File: src/rtl/rr_mux_arbiter.sv
// NUM_CH-channel registered mux with valid/ready handshaking. Source is picked by round-robin or fixed select.
// Define RR_MUX_STATS_EN to add the saturating xfer_cnt output-handshake counter.
module rr_mux_arbiter #(
  parameter int NUM_CH     = 5,
  parameter int DATA_WIDTH = 3,
  parameter int SEL_W      = (NUM_CH > 2) ? $clog2(NUM_CH) : 1,
  parameter int CNT_W      = 16
) (
  input  logic                         clk,
  input  logic                         rst,
  input  logic                         mode,
  input  logic [SEL_W-1:0]             s,
  input  logic [NUM_CH-1:0]            in_valid,
  input  logic [NUM_CH*DATA_WIDTH-1:0] in_data,
  output logic [NUM_CH-1:0]            in_ready,
  output logic                         out_valid,
  output logic [DATA_WIDTH-1:0]        out_data,
  output logic [SEL_W-1:0]             out_ch,
  input  logic                         out_ready
`ifdef RR_MUX_STATS_EN
  ,
  output logic [CNT_W-1:0]             xfer_cnt
`endif
);

  localparam int              PAD_W    = 1 << SEL_W;
  localparam logic [SEL_W:0]  NUM_CH_X = (SEL_W + 1)'(NUM_CH);
  localparam logic [SEL_W-1:0] LAST_CH = SEL_W'(NUM_CH - 1);

  if (NUM_CH < 2 || CNT_W < 1) begin : g_bad_params
    $error("rr_mux_arbiter: NUM_CH must be >= 2 and CNT_W >= 1");
  end

  logic                  out_valid_q, out_valid_d;
  logic [DATA_WIDTH-1:0] out_data_q, out_data_d;
  logic [SEL_W-1:0]      out_ch_q, out_ch_d;
  logic [SEL_W-1:0]      rr_ptr_q, rr_ptr_d;

  logic [DATA_WIDTH-1:0] data_arr [NUM_CH];
  logic [SEL_W-1:0]      cand [NUM_CH];
  logic [PAD_W-1:0]      valid_pad;
  logic                  gnt_valid;
  logic [SEL_W-1:0]      gnt;
  logic                  load;

  // Zero-padded valids let any SEL_W-bit index be looked up safely (s >= NUM_CH reads 0).
  assign valid_pad = PAD_W'(in_valid);

  genvar gi;
  for (gi = 0; gi < NUM_CH; gi++) begin : g_ch
    logic [SEL_W:0] sum;
    assign data_arr[gi] = in_data[gi*DATA_WIDTH +: DATA_WIDTH];
    assign sum          = {1'b0, rr_ptr_q} + (SEL_W + 1)'(gi);
    assign cand[gi]     = (sum >= NUM_CH_X) ? SEL_W'(sum - NUM_CH_X) : sum[SEL_W-1:0];
  end

  // Round-robin: scan from the highest offset down so the lowest offset from rr_ptr wins.
  always_comb begin
    gnt_valid = 1'b0;
    gnt       = '0;
    if (mode) begin
      if (({1'b0, s} < NUM_CH_X) && valid_pad[s]) begin
        gnt_valid = 1'b1;
        gnt       = s;
      end
    end else begin
      for (int k = NUM_CH - 1; k >= 0; k--) begin
        if (valid_pad[cand[k]]) begin
          gnt_valid = 1'b1;
          gnt       = cand[k];
        end
      end
    end
  end

  assign load = !out_valid_q || out_ready;

  always_comb begin
    in_ready = '0;
    if (load && gnt_valid && !rst) begin
      in_ready = NUM_CH'(1) << gnt;
    end
  end

  always_comb begin
    out_valid_d = out_valid_q;
    out_data_d  = out_data_q;
    out_ch_d    = out_ch_q;
    rr_ptr_d    = rr_ptr_q;
    if (load) begin
      if (gnt_valid) begin
        out_valid_d = 1'b1;
        out_data_d  = data_arr[gnt];
        out_ch_d    = gnt;
        if (!mode) begin
          rr_ptr_d = (gnt == LAST_CH) ? '0 : gnt + 1'b1;
        end
      end else begin
        out_valid_d = 1'b0;
      end
    end
  end

  always_ff @(posedge clk) begin
    if (rst) begin
      out_valid_q <= 1'b0;
      out_data_q  <= '0;
      out_ch_q    <= '0;
      rr_ptr_q    <= '0;
    end else begin
      out_valid_q <= out_valid_d;
      out_data_q  <= out_data_d;
      out_ch_q    <= out_ch_d;
      rr_ptr_q    <= rr_ptr_d;
    end
  end

  assign out_valid = out_valid_q;
  assign out_data  = out_data_q;
  assign out_ch    = out_ch_q;

`ifdef RR_MUX_STATS_EN
  logic [CNT_W-1:0] xfer_cnt_q, xfer_cnt_d;

  always_comb begin
    xfer_cnt_d = xfer_cnt_q;
    if (out_valid_q && out_ready && (xfer_cnt_q != '1)) begin
      xfer_cnt_d = xfer_cnt_q + 1'b1;
    end
  end

  always_ff @(posedge clk) begin
    if (rst) begin
      xfer_cnt_q <= '0;
    end else begin
      xfer_cnt_q <= xfer_cnt_d;
    end
  end

  assign xfer_cnt = xfer_cnt_q;
`endif

endmodule

File: config.mk
export PLATFORM = asap7
export DESIGN_NAME = rr_mux_arbiter
export DESIGN_NICKNAME = d
export VERILOG_FILES = /design/src/rtl/rr_mux_arbiter.sv
export SDC_FILE = /design/constraint.sdc
export NUM_CORES = 1
export LEC_CHECK = 0
export BUFFER_PORTS_ARGS = -buffer_cell BUFx2_ASAP7_75t_R
export CAP_MARGIN = 30
export CORE_MARGIN = 1.5
export CORE_UTILIZATION = 57
export CORNER = BC
export DETAILED_ROUTE_END_ITERATION = 10
export PLACE_DENSITY = 0.83
export SLEW_MARGIN = 30
export SYNTH_ARGS = -nofsm -noshare
export SYNTH_HDL_FRONTEND = slang
export SYNTH_SLANG_ARGS = --single-unit
export TNS_END_PERCENT = 10
File: constraint.sdc
# times in ps, capacitances in fF
create_clock -name clk -period 430 [get_ports clk]
set_input_delay 107.5 -clock clk [delete_from_list [all_inputs] [get_ports clk]]
set_output_delay 107.5 -clock clk [all_outputs]
set_load 3 [all_outputs]
==> results of run 1 <==
sequential cells by signal, indices dropped and copies added (netlist names):
| register | flops |
|---|---|
| out_data | 3 |
| out_valid | 1 |
| out_ch | 3 |
| rr_ptr_q | 3 |
metal layers:
metal / part of all wire [%] / global-route usage, % / vias up
M5: 3.0 / 2.17 / 0
M1: - / - / 880
M2: 37 / 17.2 / 1127
M6: 0 / 0 / 0
M4: 10 / 1.45 / 19
M7: 0 / 0 / -
M3: 50 / 15.8 / 149
cell usage after synthesis (all sizes together), types with 6 or more instances:
library cell	n
AOI21	7
AO21	21
NAND2	17
OR2	6
OA211	11
INV	30
OR3	6
DFFHQN	10
AND2	13
AO221	10
AO22	7
BUF	15
AND3	16
NOR2	9
cell families (layout without fill, tap and decap cells):
family / count (synthesis) / after routing / synth area share [%]
xor+xnor: 3 / 3 / 1.94
simple gates: 72 / 72 / 27.1
fa+ha+maj: 3 / 3 / 1.58
flops: 10 / 10 / 11.7
compound gates: 84 / 84 / 44.0
buf+inv: 45 / 92 / 13.6
power by group:
group	internal (uW)	leakage, uW	switching [uW]
registers	44.8	0.00166	4.42
clock network	14.9	0.000217	12.6
logic	109	0.0164	111
per-stage QoR:
| stage | setup slack [ps] | instances | setup TNS, ps | util [%] | hold WS, ps |
|---|---|---|---|---|---|
| 2_1_floorplan | 5.60 | 217 | 0 | - | 34.4 |
| 3_3_place_gp | 1.60 | 306 | 0 | 67.3 | 35.1 |
| 3_5_place_dp | -0.950 | 306 | -2.94 | 67.3 | 35.4 |
| 4_1_cts | 0.253 | 311 | 0 | 68.4 | 35.5 |
| 5_1_grt | 0.397 | 312 | 0 | 68.9 | 37.3 |
| 6_report | 4.62 | 312 | 0 | 68.9 | 35.7 |
layout make-up:
| class | instances | share of cell area (%) |
|---|---|---|
| multi-input combinational | 162 | 63.3 |
| tap | 48 | 4.76 |
| clock buffer | 4 | 1.14 |
| inverter | 30 | 4.96 |
| sequential | 10 | 9.97 |
| timing repair buffer | 58 | 15.9 |
final timing paths:
path	cells after the start	slack, ps	endpoint
min reg2reg	1	36	out_data[2]$_SDFFE_PP0P_
max reg2reg	12	109	out_data[0]$_SDFFE_PP0P_
max	11	5	in_ready[3]
min	1	36	out_data[2]$_SDFFE_PP0P_
worst reg2reg max path, delay by kind of cell (launching register included):
family	cells	stage delay, ps
AO/OA/AOI/OAI	8	174
buffers and inverters	2	50
flip-flops	1	41
AND/OR/NAND/NOR	2	45
what timing repair did:
| item | in CTS | in global routing |
|---|---|---|
| endpoints found under the hold margin | 0 | 0 |
| pin swaps | 1 | 8 |
| endpoints found under the setup margin | 4 | 4 |
| gates resized for setup | 1 | 8 |
| setup buffers | 1 | 1 |
==> metrics.md, run 1 <==
| Metric | Value |
|---|---|
| First-pass GRT wire length | 919 microns |
| Vias per cell | 6.97 |
| Synth Warn # | 1 |
| Die X-Extent | 9.60 microns |
| Hold wc startpoint | out_data[2]$_SDFFE_PP0P_ |
| Die area | 92.2 sq um |
| TritonRoute pass-1 iters | 4 |
| Hold Fails Final Rpt | 0 |
| Multi-input logic area | 18.6 sq um |
| Placed Instance Area | 28.7 sq um |
| Fmax | 2350 MHz |
| Final setup viols | 0 |
| Detail Placement HPWL | 463 microns |
| IO buf count | 38 |
| Flops & latches, synth | 10 |
| CTS clk-pin slew, worst paths | 15 ps |
| Tcrit/Tclk final | 98.9% |
| WP data arrival | 318 ps |
| Worst VDD drop | 1890 uV |
| Status | finished, final reports clean |
| Total power | 297 uW |
| Top cells by area, synth | DFFHQNx1, AO21x1, BUFx6f, AND3x1, NAND2x1 |
| RSZ-0062 raised after global routing | false |
| Starting Density | 58.2% |
| Routed Antenna Nets | 0 |
| Core area | 42.7 sq um |
| RD Place Congestion | 0.540 |
| Maximum fanout along the worst path | 6 |
| PwrDens | 10100 mW/mm^2 |
| Root buffer cell | BUFx2 |
| CTS buffer count | 3 |
| Slew Viols, Final | 0 |
| Cell Area, Synth | 24.9 sq um |
| Buffers & Inverters on Critical Path | 2 |
| Startpoint Class | primary input |
| Fin nets | 292 |
| FF+latch area | 2.93 sq um |
| CP Cell Sequence | BUFx3 -> AND2x4 -> AO21x2 -> AO221x2 -> OR2x2 -> AO221x2 -> OA21x2 -> OA22x2 -> AND2x4 -> AND3x1 -> BUFx3 |
| Finished layout cell area | 29.4 sq um |
| Synth Instances | 217 |
| Hold Path Class | flop to flop |
| Commonest non-fill, non-tap cell in the layout | BUFx2 |
| Top-area cell type share of the netlist area | 11.7% |
| Area grow syn2layout | 18.3% |
| CP top delay family | compound AO/OA/AOI/OAI gates |
| Most frequent cells in the layout | BUFx2, INVx1, BUFx3, AO21x1 |
| Rows | 24 |
| Initial drt markers | 100 |
| M2 WL | 212 microns |
| WL final | 572 microns |
| Max stage delay on crit path | 33 ps |
| Clock latency on the worst-skew pair | 29 ps |
| Vias in the first global route | 2037 |
| Distinct cell type count after synthesis | 42 |
| Layout cell share with drive strength beyond 1 | 47.7% |
| Die span in y | 9.60 microns |
| H-tree levels | 1 |
| Largest net degree at the start of global routing | 27 |
| Wirelength per Cell | 1.83 microns |
| Slew @ Worst Pin | 48.6 ps |
| Filler Cell Count | 249 |
| Synth area leader | DFFHQNx1 |
| Rel. slew slack | 84.8% |
| Net Count, Synth | 244 |
| # DRC | 0 |
| Grt ovf | 0 |
| Crit path max-delay cell type | AO221x2 |
| Hold_buf cts | 0 |
| Mean Syn Cell Area | 0.115 sq um |
| Maxcap violations | 0 |
| Bufs on Longest Clock Path | 2 |
| FF-to-FF Start | rr_ptr_q[0]$_SDFFE_PP0P_ |
| Leak | 0.0183 uW |
| Tmin final | 425 ps |
| Crit Path Class | primary input to output port |
| Ys flop type | DFFHQNx1 |
| Worst setup EP type | output port |
| Ports | 39 |
| Vias | 2175 |
| Async set-reset flop share out of synthesis | 0% |
| Data required time of the worst path | 323 ps |
| Register area share after synthesis | 11.7% |
| CTS tree | built |
| CTS Sinks | 10 |
| Antenna cell count | 0 |
| Routed wl M4 | 58 microns |
| Worst Clk Skew | 1.32 ps |
| M3 routed WL | 285 microns |
| GRT Total Usage | 7.64% |
| Setup crit start | in_valid[2] |
(Power assumes the default switching activity.)
==> run 2, diff against run 1 <==
--- a/config.mk
+++ b/config.mk
@@ -6,12 +6,12 @@
 export NUM_CORES = 1
 export LEC_CHECK = 0
 export BUFFER_PORTS_ARGS = -buffer_cell BUFx2_ASAP7_75t_R
-export CAP_MARGIN = 30
+export CAP_MARGIN = 20
 export CORE_MARGIN = 1.5
-export CORE_UTILIZATION = 57
+export CORE_UTILIZATION = 30
 export CORNER = BC
 export DETAILED_ROUTE_END_ITERATION = 10
-export PLACE_DENSITY = 0.83
+export SETUP_SLACK_MARGIN = 20.0
 export SLEW_MARGIN = 30
 export SYNTH_ARGS = -nofsm -noshare
 export SYNTH_HDL_FRONTEND = slang
==> run 2 against run 1 <==
- non-clock buffer count is 6 higher
- clock power is 3% higher
- core utilization shrank 30 points
- maximum frequency is 0.10% lower
- cell area rose by 5.8%
- register-to-register slack better by 4 ps
- count of clock-buffer cells in the layout stayed put
- global-route usage shrank 2.8 points
- final cell count increased by 7.7%
- worst setup slack got worse by 0.43 ps
- sequential share of layout area decreased by 0.54 points
- routed wire length up 5.2%
==> metrics.md, run 2 (same netlist as run 1, synthesis figures left out) <==
| Metric | Value |
|---|---|
| Initial drt markers | 63 |
| Commonest non-fill, non-tap cell in the layout | BUFx2 |
| Slew Viols, Final | 0 |
| Starting Density | 30.8% |
| Vias per cell | 6.78 |
| Area grow syn2layout | 25.1% |
| CTS clk-pin slew, worst paths | 16 ps |
| Layout cell share with drive strength beyond 1 | 50.7% |
| Routed Antenna Nets | 0 |
| Fmax | 2350 MHz |
| Hold Path Class | flop to flop |
| Worst setup EP type | output port |
| Reg-to-reg setup timing slack | 113 ps |
| Crit path max-delay cell type | AO221x2 |
| Worst Clk Skew | 1.75 ps |
| TritonRoute pass-1 iters | 4 |
| Hold Path Depth | 1 |
| Antenna cell count | 0 |
| Max stage delay on crit path | 32 ps |
| Die X-Extent | 12.1 microns |
| RD Place Congestion | 0.512 |
| Hold wc startpoint | out_data[0]$_SDFFE_PP0P_ |
| Final WS setup | 4.19 ps |
| Post-layout util | 38.5% |
| Hold Fails Final Rpt | 0 |
| Rows | 33 |
| Wirelength per Cell | 1.79 microns |
| Maxcap violations | 0 |
| Total power | 309 uW |
| Hold Slack | 35.5 ps |
| Worst VDD drop | 2150 uV |
| Final std cells w/o fill | 336 |
| Data required time of the worst path | 323 ps |
| WL final | 602 microns |
| Die area | 146 sq um |
| GRT Total Usage | 4.82% |
| Crit Path Class | primary input to output port |
| Worst slack, placed | -5.27 ps |
| Clock latency on the worst-skew pair | 30 ps |
| Bufs on Longest Clock Path | 2 |
| CTS Sinks | 10 |
| Ports | 39 |
| CTS buffer count | 3 |
| Most frequent cells in the layout | BUFx2, INVx1, BUFx3, AO21x1, NAND2x1 |
| Root buffer cell | BUFx2 |
| Multi-input logic area | 18.9 sq um |
| H-tree levels | 1 |
| Worst reg2reg endpoint | out_data[2]$_SDFFE_PP0P_ |
| Filler Cell Count | 428 |
| FF+latch area | 2.93 sq um |
| PwrDens | 9940 mW/mm^2 |
| Largest net degree at the start of global routing | 27 |
| Leak | 0.0196 uW |
| CP Cell Sequence | BUFx12f -> AND2x4 -> AO21x2 -> AO221x2 -> OR2x2 -> AO221x2 -> OA21x2 -> OA22x2 -> AND2x4 -> AND3x4 -> BUFx6f |
| Grt ovf | 0 |
| Die span in y | 12.1 microns |
| # DRC | 0 |
| Final setup viols | 0 |
| Core area | 80.8 sq um |
| Tcrit/Tclk final | 99.0% |
| Placed cell count | 328 |
| R2R depth | 13 |
| IO buf count | 38 |
| First-pass GRT wire length | 960 microns |
| Min-Delay Endpoint | out_data[0]$_SDFFE_PP0P_ |
| Slew @ Worst Pin | 49.7 ps |
| Rel. slew slack | 84.5% |
| Detail Placement HPWL | 486 microns |
| Fin nets | 298 |
| WP data arrival | 318 ps |
| Status | finished, final reports clean |
| Vias in the first global route | 1958 |
| Vias | 2277 |
| FF-to-FF Start | rr_ptr_q[0]$_SDFFE_PP0P_ |
| CTS tree | built |
| Startpoint Class | primary input |
| RSZ-0062 raised after global routing | true |
| Tmin final | 426 ps |
| Maximum fanout along the worst path | 6 |
==> run 2: worst max-delay path: cells and delay by family <==
family / cells / cell delay (ps)
AND/OR/NAND/NOR: 4 / 67
buffers and inverters: 2 / 22
AO/OA/AOI/OAI: 5 / 119
==> run 2: report_power, final <==
group | internal (uW) | switching (uW) | leakage (uW)
logic | 118 | 113 | 0.0177
registers | 44.9 | 4.62 | 0.00166
clock network | 14.9 | 13.5 | 0.000217
total | 178 | 131 | 0.0196
==> run 2: metrics by stage <==
stage / cell area, sq um / setup TNS [ps]
floorplan: 25.5 / 0
global placement: 30.1 / -5.31
detailed placement: 30.1 / -8.83
CTS: 30.7 / 0
global route: 31.1 / 0
finish: 31.1 / 0
==> run 2: worst max path at each step <==
stage                     depth (start not counted)         from     endpoint  slack [ps]
after floorplan                                   9  in_valid[3]  in_ready[0]          20
after global placement                           11  in_valid[2]  in_ready[0]          -4
after detailed placement                         11  in_valid[2]  in_ready[0]          -5
after CTS                                        11  in_valid[2]  in_ready[0]           6
after global routing                             11  in_valid[2]  in_ready[4]         0.6
final                                            11  in_valid[2]  in_ready[0]           4
==> run 2: layout make-up <==
cell class	count	share of cell area, %
multi-input cells	162	60.8
repair buffers	64	17.8
flip-flops and latches	10	9.42
well taps	66	6.19
inverters	30	4.78
clock buffers	4	1.08
==> run 2: repair_timing <==
action                                  4_1_cts  5_1_grt
setup buffers                                 0        4
endpoints found under the setup margin        5        5
gates resized for setup                      12        0
pin swaps                                     5        0
hold buffers                                  0        0
==> run 2: layer usage <==
metal  routed length (microns)  up-vias  global-route usage (%)
M5                          13        0                   0.637
M2                         250     1221                    12.1
M3                         285      146                    9.22
M6                           0        0                       0
M7                           0        -                       0
M4                          53       18                    1.29
M1                           -      892                       -
